--- config.mk ---
export PLATFORM = ihp-sg13g2
export DESIGN_NAME = idx_serializer
export DESIGN_NICKNAME = d
export VERILOG_FILES = /design/src/rtl/idx_pkg.sv /design/src/rtl/idx_serializer.sv
export SDC_FILE = /design/constraint.sdc
export NUM_CORES = 1
export LEC_CHECK = 0
export BUFFER_PORTS_ARGS = -buffer_cell sg13g2_buf_4
export CORE_MARGIN = 22
export CORE_UTILIZATION = 30
export CTS_CLUSTER_SIZE = 6
export DETAILED_ROUTE_END_ITERATION = 10
export GPL_ROUTABILITY_DRIVEN = 0
export PLACE_DENSITY = 0.46
export SLEW_MARGIN = 5
export SYNTH_ARGS = -nofsm -noshare
export SYNTH_HDL_FRONTEND = slang
export SYNTH_SLANG_ARGS = --single-unit
--- constraint.sdc ---
create_clock -name i_clk -period 1.85 [get_ports i_clk]
set_input_delay 0.2775 -clock i_clk [delete_from_list [all_inputs] [get_ports i_clk]]
set_output_delay 0.2775 -clock i_clk [all_outputs]
set_load 0.01 [all_outputs]
--- src/rtl/idx_pkg.sv ---
// Shared constants and types for the index serializer.
package idx_pkg;

  localparam int unsigned MAX_SLOTS = 4;
  localparam int unsigned DEF_WIDTH = 4;
  localparam int unsigned DEF_TAG_W = 8;

  typedef enum logic {
    IDLE = 1'b0,
    EMIT = 1'b1
  } state_e;

  // Slot counts above MAX_SLOTS saturate rather than wrap.
  function automatic logic [2:0] clamp_num(input logic [2:0] num);
    return (num > 3'd4) ? 3'd4 : num;
  endfunction

endpackage

--- src/rtl/idx_serializer.sv ---
// Serializes a packed group of up to four indices into one beat per cycle.
// Optional IDX_SER_EMPTY_BEAT_EN: zero-length groups emit a single o_empty beat.
module idx_serializer
  import idx_pkg::*;
#(
  parameter int unsigned WIDTH = DEF_WIDTH,
  parameter int unsigned TAG_W = DEF_TAG_W
) (
  input  logic             i_clk,
  input  logic             i_rst_n,
  input  logic             i_valid,
  output logic             o_ready,
  input  logic [WIDTH-1:0] i_idx1,
  input  logic [WIDTH-1:0] i_idx2,
  input  logic [WIDTH-1:0] i_idx3,
  input  logic [WIDTH-1:0] i_idx4,
  input  logic [2:0]       i_num,
  output logic             o_valid,
  input  logic             i_ready,
  output logic [WIDTH-1:0] o_idx,
  output logic             o_last,
`ifdef IDX_SER_EMPTY_BEAT_EN
  output logic             o_empty,
`endif
  output logic [TAG_W-1:0] o_tag
);

  state_e           state_q, state_d;
  logic [WIDTH-1:0] slot_q [MAX_SLOTS];
  logic [WIDTH-1:0] slot_d [MAX_SLOTS];
  logic [WIDTH-1:0] idx_in [MAX_SLOTS];
  logic [1:0]       ptr_q, ptr_d, ptr_nxt;
  logic [2:0]       rem_q, rem_d;
  logic [TAG_W-1:0] tag_cnt_q, tag_cnt_d;
  logic [TAG_W-1:0] o_tag_q, o_tag_d;
  logic [WIDTH-1:0] o_idx_q, o_idx_d;
  logic             o_valid_q, o_valid_d;
  logic             o_last_q, o_last_d;
`ifdef IDX_SER_EMPTY_BEAT_EN
  logic             o_empty_q, o_empty_d;
`endif
  logic [2:0]       num_c;
  logic             consume;
  logic             accept;

  assign idx_in[0] = i_idx1;
  assign idx_in[1] = i_idx2;
  assign idx_in[2] = i_idx3;
  assign idx_in[3] = i_idx4;

  assign num_c   = clamp_num(i_num);
  assign consume = o_valid_q && i_ready;
  assign o_ready = (state_q == IDLE) || (consume && o_last_q);
  assign accept  = i_valid && o_ready;
  assign ptr_nxt = ptr_q + 2'd1;

  always_comb begin
    state_d   = state_q;
    slot_d    = slot_q;
    ptr_d     = ptr_q;
    rem_d     = rem_q;
    tag_cnt_d = tag_cnt_q;
    o_tag_d   = o_tag_q;
    o_idx_d   = o_idx_q;
    o_valid_d = o_valid_q;
    o_last_d  = o_last_q;
`ifdef IDX_SER_EMPTY_BEAT_EN
    o_empty_d = o_empty_q;
`endif

    if (consume) begin
      if (o_last_q) begin
        state_d   = IDLE;
        o_valid_d = 1'b0;
        o_last_d  = 1'b0;
        rem_d     = '0;
`ifdef IDX_SER_EMPTY_BEAT_EN
        o_empty_d = 1'b0;
`endif
      end else begin
        ptr_d    = ptr_nxt;
        rem_d    = rem_q - 3'd1;
        o_idx_d  = slot_q[ptr_nxt];
        o_last_d = (rem_q == 3'd2);
      end
    end

    // A new group overrides the end-of-group return to IDLE, giving zero-bubble handoff.
    if (accept) begin
      tag_cnt_d = tag_cnt_q + 1'b1;
      if (num_c != 3'd0) begin
        for (int unsigned i = 0; i < MAX_SLOTS; i++) begin
          if (i < 32'(num_c)) slot_d[i] = idx_in[i];
        end
        state_d   = EMIT;
        ptr_d     = '0;
        rem_d     = num_c;
        o_valid_d = 1'b1;
        o_idx_d   = i_idx1;
        o_last_d  = (num_c == 3'd1);
        o_tag_d   = tag_cnt_q;
`ifdef IDX_SER_EMPTY_BEAT_EN
        o_empty_d = 1'b0;
      end else begin
        state_d   = EMIT;
        ptr_d     = '0;
        rem_d     = 3'd1;
        o_valid_d = 1'b1;
        o_idx_d   = '0;
        o_last_d  = 1'b1;
        o_tag_d   = tag_cnt_q;
        o_empty_d = 1'b1;
`endif
      end
    end
  end

  always_ff @(posedge i_clk) begin
    if (!i_rst_n) begin
      state_q   <= IDLE;
      slot_q    <= '{default: '0};
      ptr_q     <= '0;
      rem_q     <= '0;
      tag_cnt_q <= '0;
      o_tag_q   <= '0;
      o_idx_q   <= '0;
      o_valid_q <= 1'b0;
      o_last_q  <= 1'b0;
`ifdef IDX_SER_EMPTY_BEAT_EN
      o_empty_q <= 1'b0;
`endif
    end else begin
      state_q   <= state_d;
      slot_q    <= slot_d;
      ptr_q     <= ptr_d;
      rem_q     <= rem_d;
      tag_cnt_q <= tag_cnt_d;
      o_tag_q   <= o_tag_d;
      o_idx_q   <= o_idx_d;
      o_valid_q <= o_valid_d;
      o_last_q  <= o_last_d;
`ifdef IDX_SER_EMPTY_BEAT_EN
      o_empty_q <= o_empty_d;
`endif
    end
  end

  assign o_valid = o_valid_q;
  assign o_idx   = o_idx_q;
  assign o_last  = o_last_q;
  assign o_tag   = o_tag_q;
`ifdef IDX_SER_EMPTY_BEAT_EN
  assign o_empty = o_empty_q;
`endif

endmodule

Yosys cells after proc, flatten, opt, wreduce, memory -nomap -nowiden
Cells that the tools add are included.
Widths: inputs -> output; s select.
- register bits: 44
- input port bits: 23
- output and inout port bits: 15
- add/sub/neg operators: 3
- $lt $le $gt $ge: 6
- eq/ne operators: 2
- muxes and demuxes: 28
- bitwise gates (word level): 2
- reduce and logical (&&, ||, !) cells: 10
- operator list (kind ; number):
    $mux 4 ; 6
    $mux 3 ; 5
    $mux 1 ; 12
    $reduce_and 3->1 ; 4
    $add 8x1->8 const B ; 1
    $bmux 4 s2 ; 1
    $mux 2 ; 4
    $lt 1x3->1 const A ; 2
    $lt 2x3->1 const A ; 2
    $eq 3x1->1 const B ; 1
    $eq 3x2->1 const B ; 1
    $ge 3x3->1 const B ; 1
    $gt 3x3->1 const B ; 1
    $logic_and 1x1->1 ; 3
    $not 2->3 ; 1
    $reduce_bool 3->1 ; 1
    $sub 3x1->3 const B ; 1
    $add 2x1->2 const B ; 1
    $reduce_and 2->1 ; 1
    $logic_or 1x1->1 ; 1
    $not 1->1 ; 1

Longest topological paths before layout
Gate-level depths: netlist of run 1.
- word-level depth: 9
- mapped depth: 6
- gate-level depth less buffers: 4

Worst setup path before layout of run 1
Ideal clock, no wire load.
- path kind: reg2reg
- start point: register o_valid_q, in the netlist o_valid
- end point: register tag_cnt_q[7]
- setup time: 0.122 ns
- arrival: 0.888 ns
- required time: 1.728 ns
- slack: 0.840 ns
- cell stages (with the launch flop): 5
- path buffers: 0
- period minus slack after synthesis: 1.010 ns
- cell sequence: dfrbpq_1 and4_1 o21ai_1 nor4_2 mux2_1
- cells in the longest elaborated chain, start to end: 4
- RTL lines (element ; line ; text):
    start, declared ; idx_serializer.sv:37 ; logic o_valid_q, o_valid_d;
    start signal, assigned ; idx_serializer.sv:140 ; o_valid_q <= o_valid_d;
    $logic_and 1x1->1 ; idx_serializer.sv:52 ; assign consume = o_valid_q && i_ready;
    $logic_and 1x1->1 ; idx_serializer.sv:53 ; assign o_ready = (state_q == IDLE) || (consume && o_last_q);
    $logic_or 1x1->1 ; idx_serializer.sv:53 ;
    $logic_and 1x1->1 ; idx_serializer.sv:54 ; assign accept = i_valid && o_ready;
    end signal, assigned ; idx_serializer.sv:137 ; tag_cnt_q <= tag_cnt_d;
    end, declared ; idx_serializer.sv:34 ; logic [TAG_W-1:0] tag_cnt_q, tag_cnt_d;
Every way passes these cells.
A chain may end at the register's enable or synchronous reset.

Worst setup path after layout of run 1
- start point: register o_valid_q, in the netlist o_valid
- end point: register slot_q[10] in the netlist's numbering
- cells in the longest elaborated chain, start to end: 5
- RTL lines (element ; line ; text):
    $logic_and 1x1->1 ; idx_serializer.sv:52 ;
    $logic_and 1x1->1 ; idx_serializer.sv:53 ;
    $logic_or 1x1->1 ; idx_serializer.sv:53 ;
    $logic_and 1x1->1 ; idx_serializer.sv:54 ;
    $reduce_and 3->1 (no source line) ; - ;
    end signal, assigned ; idx_serializer.sv:134 ; slot_q <= slot_d;
    end, declared ; idx_serializer.sv:29 ; logic [WIDTH-1:0] slot_q [MAX_SLOTS];
Every way passes these cells.

==> results of run 1 <==
## sequential cells by signal (all words and copies together), names as in the netlist
register and cells:
o_valid 1, state_q 1, rem_q 3, slot_q 16, o_last 1, o_idx 4, tag_cnt_q 8, o_tag 8
ptr_q 2
## critical path: stages (launching register included)
cell	delay, ps
dfrbpq_1	270
nand4_1	300
buf_1	160
a22oi_1	300
nand2b_1	160
a21oi_1	70
## placed cells by master (no fill, tap or decap), types with 2 or more instances in the layout
cell type	n
inv_1	21
nand2b_1	9
nor2_1	14
mux4_1	4
and2_1	7
a21oi_2	3
dfrbpq_1	44
a21oi_1	22
nand4_1	7
nand3b_1	4
a22oi_1	5
tiehi	44
buf_4	46
nand2_1	28
nand3_1	3
nor3_1	2
or2_1	4
xnor2_1	7
buf_1	8
mux2_1	6
o21ai_1	22
## routing by layer
metal	vias up	share of wire	GRT usage
Metal1	952	-	-
Metal2	768	0.54	0.107
Metal3	22	0.44	0.0711
Metal4	0	0.011	0
Metal5	-	0	0
## stage by stage
| stage | cell area, sq um | util | setup slack [ps] |
|---|---|---|---|
| floorplan | 4290 | - | 840 |
| CTS | 4940 | 0.380 | 424 |
| global placement | 4790 | 0.368 | 421 |
| finish | 4940 | 0.380 | 460 |
| detailed placement | 4790 | 0.368 | 380 |
| global route | 4940 | 0.380 | 279 |
## final cells by class
class / count / area share
clock buffer: 9 / 0.0265
timing repair buffer: 45 / 0.120
tie: 44 / 0.0647
clock inverter: 4 / 0.00441
sequential: 44 / 0.436
inverter: 17 / 0.0187
multi-input combinational: 155 / 0.329
## worst min-delay path by stage
stage	slack, ps	start	cells after the start	end
global placement	290	o_tag[1]$_SDFFE_PN0P_	2	o_tag[1]$_SDFFE_PN0P_
global route	190	i_idx3[1]	3	slot_q[5]$_SDFFE_PN0P_
floorplan	270	tag_cnt_q[6]$_SDFFE_PN0P_	2	o_tag[6]$_SDFFE_PN0P_
CTS	200	i_idx2[3]	3	slot_q[11]$_SDFFE_PN0P_
finish	220	i_idx2[3]	3	slot_q[11]$_SDFFE_PN0P_
detailed placement	300	o_tag[1]$_SDFFE_PN0P_	2	o_tag[1]$_SDFFE_PN0P_
## power by group
part	total (uW)	switching, uW	internal (uW)
Clock	405	219	185
Combinational	177	89.5	87.6
Sequential	1360	23.5	1340
## kinds of logic (layout without fill, tap and decap cells)
group	after synthesis	in the layout
simple gates	85	85
compound gates	53	53
flops	44	44
buf+inv	28	75
mux	10	10
xor+xnor	7	7
other cells	1	44
==> results.sh, run 1 <==
export IMPL_status="completed"
export IMPL_clock_sinks=44
export IMPL_hold_violations=0
export IMPL_hpwl_um=6090
export IMPL_vias_per_cell=5.48
export IMPL_fmax_mhz=720
export IMPL_wl_metal4_um=88
export IMPL_die_y_um=159
export IMPL_worst_pin_slew_ps=377
export IMPL_cts_made_buffers=9
export IMPL_r2r_setup_slack_ps=460
export IMPL_fin_crit_ps=1390
export IMPL_ant_nets=0
export IMPL_first_global_vias=1906
export IMPL_grt_first_pass_wirelength_um=12300
export IMPL_yosysSeqAreaShare=0.541
export IMPL_syn_area_sq_mm=0.00398
export IMPL_synth_top_cell_area_share=0.541
export IMPL_cts_hold_buffers=0
export IMPL_skew_ps=4.59
export IMPL_start_kind="flip-flop"
export IMPL_tritoncts="done"
export IMPL_yosys_mux_area_fraction=0.0656
export IMPL_crit_start="o_valid$_SDFF_PN0_"
export IMPL_die_w_um=159
export IMPL_hold_path_class="in2reg"
export IMPL_ff2ff_path_depth=5
export IMPL_finalSetupViolations=0
export IMPL_pin_count=38
export IMPL_via_count=1742
export IMPL_metal3_length_um=3410
export IMPL_finalNonFillerCells=318
export IMPL_areaGrowthSynthToFinish_pct=24.0
export IMPL_hold_slack_ps=216
export IMPL_htreeDepth=3
export IMPL_start_util=0.306
export IMPL_synthTopCellsByCount="dfrbpq_1, nand2_1, a21oi_1, o21ai_1, inv_1"
export IMPL_yosys_area_share_simple=0.189
export IMPL_cp_data_required_time_ps=1960
export IMPL_grt_max_degree=9
export IMPL_grtUsageTotal=0.0434
export IMPL_core_sq_mm=0.0130
export IMPL_p_leak_uw=0.517
export IMPL_cap_violations=0
export IMPL_wl_per_cell_um=24.2
export IMPL_nets=339
export IMPL_drt_pre_antenna_iters=4
export IMPL_globalRoute_totalOverflow=0
export IMPL_clk_latency_ps=230
export IMPL_critPathCapture="slot_q[10]$_SDFFE_PN0P_"
export IMPL_ir_drop_v=0.00324
export IMPL_ys_seq_elements=44
export IMPL_r2r_start="o_valid$_SDFF_PN0_"
export IMPL_arrival_ps=1500
export IMPL_die_area_sq_mm=0.0254
export IMPL_syn_inst=228
export IMPL_synth_main_ff_cell="dfrbpq_1"
export IMPL_synthXorXnorAreaFrac=0.0255
export IMPL_finalSetupTns_ps=0
export IMPL_worstPathMaxFanout=8
export IMPL_taps=0
export IMPL_total_power_uw=1940
export IMPL_cts_root_buffer="buf_4"
export IMPL_rsz0062_at_grt="false"
export IMPL_multi_input_area_sq_mm=0.00162
export IMPL_drive_gt1_frac=0.164
export IMPL_drv_fanout=0
export IMPL_power_density_mw_per_mm2=394
export IMPL_yosys_top_cells_area="dfrbpq_1, nand2_1, a21oi_1"
export IMPL_synth_most_common_cell="dfrbpq_1"
export IMPL_drtIter0Drc=97
export IMPL_num_rows=30
export IMPL_slew_headroom=0.849
export IMPL_clk_pin_slew_ps=50
export IMPL_synth_compound_area_frac=0.128
export IMPL_metal2_length_um=4180
export IMPL_routed_wl_um=7680
export IMPL_final_max_slew_viol_count=0
export IMPL_portBuffers=37
export IMPL_reg2reg_to="slot_q[10]$_SDFFE_PN0P_"
export IMPL_yosysTopAreaCell="dfrbpq_1"
export IMPL_antenna_found_initial=0
export IMPL_yosysUniqueCellTypes=30
export IMPL_yosys_warnings=1
export IMPL_synth_comb_area_leader="simple AND/OR/NAND/NOR gates"
export IMPL_num_fill_cells=867
export IMPL_end_kind="flip-flop"
export IMPL_worstSetupPathType="reg2reg"
export IMPL_finalCritPeriodShare=0.751
export IMPL_cts_setup_buffers=0
export IMPL_dp_cells=305
export IMPL_cts_resized=0
export IMPL_cts_max_path_buffers=2
export IMPL_seqCellArea_sq_mm=0.00216
export IMPL_diodes=0
export IMPL_synth_area_per_cell_sq_um=17.5
export IMPL_drc=0
Note: power is estimated with default switching activity, not from simulation.
==> inputs of run 2 (changes only) <==
ABC_AREA = 1   (was not set)
PLACE_DENSITY = 0.48   (was 0.46)
clock period = 1.15 ns   (was 1.85 ns; I/O delays follow)
==> run 2 against run 1 <==
  * Largest power group unchanged
  * Critical path type unchanged
  * Die area down 0.63%
  * Clock power up 61%
  * Synthesized cell count up 18%
  * Count of clock-buffer cells in the layout unchanged
==> results.sh, run 2 <==
export IMPL_cts_max_path_buffers=2
export IMPL_ys_seq_elements=44
export IMPL_min_from="i_idx2[0]"
export IMPL_grtUsageTotal=0.0428
export IMPL_finalCritPeriodShare=0.911
export IMPL_synth_most_common_cell="nor2_1"
export IMPL_power_share_combinational=0.105
export IMPL_cts_made_buffers=9
export IMPL_metal2_length_um=4430
export IMPL_wl_metal4_um=68
export IMPL_routed_wl_um=7690
export IMPL_htreeDepth=3
export IMPL_via_count=1880
export IMPL_drv_fanout=0
export IMPL_portBuffers=37
export IMPL_crit_slowest_cell="dfrbpq_1"
export IMPL_crit_start="o_last$_SDFF_PN0_"
export IMPL_status="completed"
export IMPL_diodes=0
export IMPL_stdcell_area_sq_mm=0.00511
export IMPL_clk_pin_slew_ps=50
export IMPL_metal3_length_um=3190
export IMPL_globalRoute_totalOverflow=0
export IMPL_r2r_start="o_last$_SDFF_PN0_"
export IMPL_yosys_top_cells_area="dfrbpq_1, nor2_1, nand2_1"
export IMPL_final_max_slew_viol_count=0
export IMPL_largest_register="slot_q"
export IMPL_wl_per_cell_um=20.2
export IMPL_clockPowerShare=0.204
export IMPL_switching_share=0.177
export IMPL_core_sq_mm=0.0130
export IMPL_skew_ps=4.43
export IMPL_grt_max_degree=9
export IMPL_worst_pin_slew_ps=202
export IMPL_largest_reg_flops=16
export IMPL_yosys_warnings=1
export IMPL_vias_per_cell=4.93
export IMPL_cp_cell_sequence="nand3_1, nand2_2, nand2_2, nor2b_2, buf_2, nand3_1, o21ai_1"
export IMPL_areaGrowthSynthToFinish_pct=29.3
export IMPL_fin_crit_ps=1050
export IMPL_slew_headroom=0.920
export IMPL_synth_main_ff_cell="dfrbpq_1"
export IMPL_cap_violations=0
export IMPL_start_util=0.305
export IMPL_cp_data_required_time_ps=1250
export IMPL_dp_cells=364
export IMPL_yosysUniqueCellTypes=21
export IMPL_power_density_mw_per_mm2=628
export IMPL_drt_pre_antenna_iters=4
export IMPL_synth_area_per_cell_sq_um=14.6
export IMPL_start_kind="flip-flop"
export IMPL_dpl_cell_area_sq_mm=0.00491
export IMPL_drive_gt1_frac=0.168
export IMPL_first_global_vias=1953
export IMPL_taps=0
export IMPL_die_y_um=159
export IMPL_finalSetupViolations=0
export IMPL_final_common_cell="buf_4"
export IMPL_arrival_ps=1150
export IMPL_fmax_mhz=954
export IMPL_syn_inst=270
export IMPL_ir_drop_v=0.00597
export IMPL_ant_nets=0
export IMPL_hold_path_class="in2reg"
export IMPL_num_rows=30
export IMPL_final_cell_mix="buf_4, nor2_1, dfrbpq_1, tiehi, nand2_1"
export IMPL_yosysSeqAreaShare=0.546
export IMPL_cpPeakStageDelay_ps=210
export IMPL_pin_count=38
export IMPL_synthTopCellsByCount="nor2_1, dfrbpq_1, nand2_1"
export IMPL_synth_top_cell_area_share=0.546
export IMPL_die_area_sq_mm=0.0252
export IMPL_num_fill_cells=850
export IMPL_rsz0062_at_grt="true"
export IMPL_syn_area_sq_mm=0.00395
export IMPL_worstPathMaxFanout=4
export IMPL_antenna_found_initial=0
export IMPL_end_kind="flip-flop"
export IMPL_hold_slack_ps=119
export IMPL_yosysTopAreaCell="dfrbpq_1"
export IMPL_hpwl_um=6020
export IMPL_pwr_share_seq=0.691
export IMPL_clock_sinks=44
export IMPL_p_switching_uw=569
export IMPL_intPower_uw=2640
export IMPL_grt_first_pass_wirelength_um=12200
export IMPL_drtIter0Drc=72
export IMPL_clk_latency_ps=230
export IMPL_cts_root_buffer="buf_4"
export IMPL_nets=402
export IMPL_hold_violations=0
export IMPL_p_leak_uw=0.505
export IMPL_die_w_um=159
export IMPL_tritoncts="done"
export IMPL_total_power_uw=3210
export IMPL_drc=0
export IMPL_worstSetupPathType="reg2reg"
export IMPL_finalNonFillerCells=381
-- run 2: cell count changes in the layout (fill, tap and decap cells not counted), sizes merged, moves of 7 or more --
cell    previous run  this run
nor2              14        49
nand3              3        26
inv               21        41
buf               54        70
nand2             29        41
nor3               2        12
and2               7         0
nand2b             9         2
nand4              7         0
nor2b              2         9
-- run 2: area by class of cell --
type / instances / area [sq um] / share of cell area
clock buffers: 9 / 131 / 0.0256
clock inverters: 4 / 21.8 / 0.00426
inverters: 37 / 210 / 0.0412
multi-input cells: 182 / 1540 / 0.302
flip-flops and latches: 44 / 2160 / 0.422
tie cells: 44 / 319 / 0.0625
repair buffers: 61 / 728 / 0.143
-- run 2: timing repair --
action / in CTS / in global routing
endpoints found under the setup margin: 0 / 13
hold buffers: 0 / 0
resized for setup: 0 / 4
setup buffers: 0 / 4
-- run 2: cells by family (layout without fill, tap and decap cells) --
logic type	after synthesis	after routing	synth area share
flip-flops	44	44	0.546
AND/OR/NAND/NOR	140	140	0.288
other	1	44	0.00184
AO/OA/AOI/OAI	41	41	0.0969
buffers and inverters	43	111	0.0639
XOR/XNOR	1	1	0.00368
-- run 2: power groups by stage --
stage / registers, uW / logic [uW] / clock network (uW)
global route: 2220 / 383 / 733
CTS: 2220 / 338 / 687
global placement: 2250 / 336 / 0
floorplan: 2240 / 173 / 0
detailed placement: 2250 / 336 / 0
finish: 2220 / 337 / 653
-- run 2: worst paths after layout --
check	to	slack [ps]	cells after the start
setup / recovery	slot_q[14]$_SDFFE_PN0P_	100	7
hold / removal	slot_q[8]$_SDFFE_PN0P_	120	3
setup reg to reg	slot_q[14]$_SDFFE_PN0P_	100	7
hold reg to reg	o_tag[2]$_SDFFE_PN0P_	290	2
-- run 2: worst max-delay path, delay by kind of cell (launching register included) --
kind                   cells  cell delay, ps
AOI/OAI and AO/OA          1              60
buffers and inverters      1             120
DFF                        1             210
and+or+nand+nor            5             530
-- run 2: metal layers --
metal | share of wire | track usage | vias up
Metal1 | - | - | 1078
Metal2 | 0.58 | 0.111 | 792
Metal3 | 0.41 | 0.0655 | 10
Metal4 | 0.0088 | 0 | 0
Metal5 | 0 | 0 | -
-- run 2: through the flow --
| stage | TNS [ps] | utilization | setup WS (ps) |
|---|---|---|---|
| 2_1_floorplan | 0 | - | 42.8 |
| 3_3_place_gp | 0 | 0.379 | 17.1 |
| 3_5_place_dp | 0 | 0.379 | 14.1 |
| 4_1_cts | 0 | 0.391 | 48.0 |
| 5_1_grt | -11.5 | 0.394 | -9.72 |
| 6_report | 0 | 0.394 | 102 |
==> inputs of run 3 (changes only) <==
GPL_TIMING_DRIVEN = 0   (was not set)
SETUP_SLACK_MARGIN = 0.15   (was not set)
==> run 3 against run 2 <==
  * Sequential share of layout area fell by 2.4 points
  * Via count grew 0.69%
  * Final cell count is 3.4% higher
  * Flip-flop and latch count stayed put
  * Global-route usage is 0.22 points higher
==> results.sh, run 3 (same netlist as run 2, synthesis figures left out) <==
export IMPL_drt_pre_antenna_iters=4
export IMPL_portBuffers=37
export IMPL_cap_violations=0
export IMPL_cpPeakStageDelay_ps=190
export IMPL_htreeDepth=3
export IMPL_drtIter0Drc=81
export IMPL_ant_nets=0
export IMPL_finalSetupTns_ps=0
export IMPL_cts_made_buffers=9
export IMPL_metal3_length_um=3580
export IMPL_num_rows=30
export IMPL_final_max_slew_viol_count=0
export IMPL_total_power_uw=3320
export IMPL_core_sq_mm=0.0130
export IMPL_largest_reg_flops=16
export IMPL_die_y_um=159
export IMPL_globalRoute_totalOverflow=0
export IMPL_areaGrowthSynthToFinish_pct=37.3
export IMPL_multi_input_area_sq_mm=0.00163
export IMPL_routed_wl_um=8080
export IMPL_largest_register="slot_q"
export IMPL_drive_gt1_frac=0.251
export IMPL_highest_layer="Metal4"
export IMPL_vias_per_cell=4.80
export IMPL_rsz0062_at_grt="true"
export IMPL_grt_first_pass_wirelength_um=12600
export IMPL_hold_slack_ps=114
export IMPL_tritoncts="done"
export IMPL_grtUsageTotal=0.0450
export IMPL_drv_fanout=0
export IMPL_final_common_cell="buf_4"
export IMPL_ir_drop_v=0.0190
export IMPL_hpwl_um=6240
export IMPL_crit_buf_inv=2
export IMPL_pin_count=38
export IMPL_drc=0
export IMPL_clk_pin_slew_ps=50
export IMPL_die_area_sq_mm=0.0252
export IMPL_die_w_um=159
export IMPL_wl_per_cell_um=20.5
export IMPL_start_kind="flip-flop"
export IMPL_power_density_mw_per_mm2=612
export IMPL_start_util=0.305
export IMPL_cts_root_buffer="buf_4"
export IMPL_first_global_vias=1954
export IMPL_taps=0
export IMPL_num_fill_cells=839
export IMPL_metal2_length_um=4460
export IMPL_hold_violations=0
export IMPL_via_count=1893
export IMPL_fin_crit_ps=1030
export IMPL_worst_pin_slew_ps=218
export IMPL_crit_slowest_cell="dfrbpq_2"
export IMPL_finalSetupViolations=0
export IMPL_cts_max_path_buffers=2
export IMPL_slew_headroom=0.913
export IMPL_end_kind="flip-flop"
export IMPL_clock_sinks=44
export IMPL_nets=412
export IMPL_worstSetupPathType="reg2reg"
export IMPL_wl_metal4_um=44
export IMPL_p_leak_uw=0.491
export IMPL_crit_family="simple AND/OR/NAND/NOR gates"
export IMPL_final_cell_mix="buf_4, tiehi, dfrbpq_1"
export IMPL_clk_latency_ps=230
export IMPL_finalCritPeriodShare=0.897
export IMPL_cp_cell_sequence="nand3_1, nand2_2, nand3_1, buf_2, buf_2, o21ai_1, a21oi_1"
export IMPL_worstPathMaxFanout=3
export IMPL_arrival_ps=1140
export IMPL_hold_path_class="in2reg"
export IMPL_status="completed"
export IMPL_diodes=0
export IMPL_skew_ps=5.01
export IMPL_cp_data_required_time_ps=1260
export IMPL_grt_max_degree=9
export IMPL_r2r_setup_slack_ps=120
export IMPL_final_util=0.418
export IMPL_seqCellArea_sq_mm=0.00216
export IMPL_antenna_found_initial=0
export IMPL_fmax_mhz=969
-- run 3: cell type report --
class                           count  area share
Sequential cell                    44       0.398
Multi-Input combinational cell    182       0.300
Timing Repair Buffer               65       0.157
Tie cell                           44      0.0589
Inverter                           37      0.0412
Clock buffer                       12      0.0281
Buffer                              6      0.0127
Clock inverter                      4     0.00402
-- run 3: worst paths after layout --
kind                          from                endpoint  cells past startpoint
min                      i_idx2[0]  slot_q[8]$_SDFFE_PN0P_                      3
min reg2reg  o_tag[7]$_SDFFE_PN0P_   o_tag[7]$_SDFFE_PN0P_                      2
max reg2reg      o_last$_SDFF_PN0_   o_tag[1]$_SDFFE_PN0P_                      7
max              o_last$_SDFF_PN0_   o_tag[1]$_SDFFE_PN0P_                      7
-- run 3: per-stage QoR --
step,std cells,setup WS [ps],instance area (sq um)
global route,394,13.6,5420
CTS,387,110,5200
global placement,350,-276,4820
finish,394,118,5420
detailed placement,356,-296,4860
floorplan,313,63.5,4280
-- run 3: what timing repair did --
action / in CTS / in global routing
endpoints found under the hold margin: 0 / 0
resized for setup: 14 / 25
pin swaps: 9 / 11
hold buffers: 0 / 0
endpoints found under the setup margin: 45 / 43
setup buffers: 15 / 7
-- run 3: where the power goes --
| part | switching (uW) | internal (uW) |
|---|---|---|
| clock network | 368 | 328 |
| registers | 36.6 | 2180 |
| logic | 199 | 203 |
-- run 3: worst reg2reg max path, stage delays in order, from the launching register on --
cell	delay, ps
dfrbpq_2	190
nand3_1	150
nand2_2	80
nand3_1	130
buf_2	120
buf_2	90
o21ai_1	110
a21oi_1	50
-- run 3: routing by layer --
metal,up-vias,GRT usage
Metal5,-,0
Metal4,0,0
Metal3,9,0.0739
Metal2,787,0.110
Metal1,1097,-
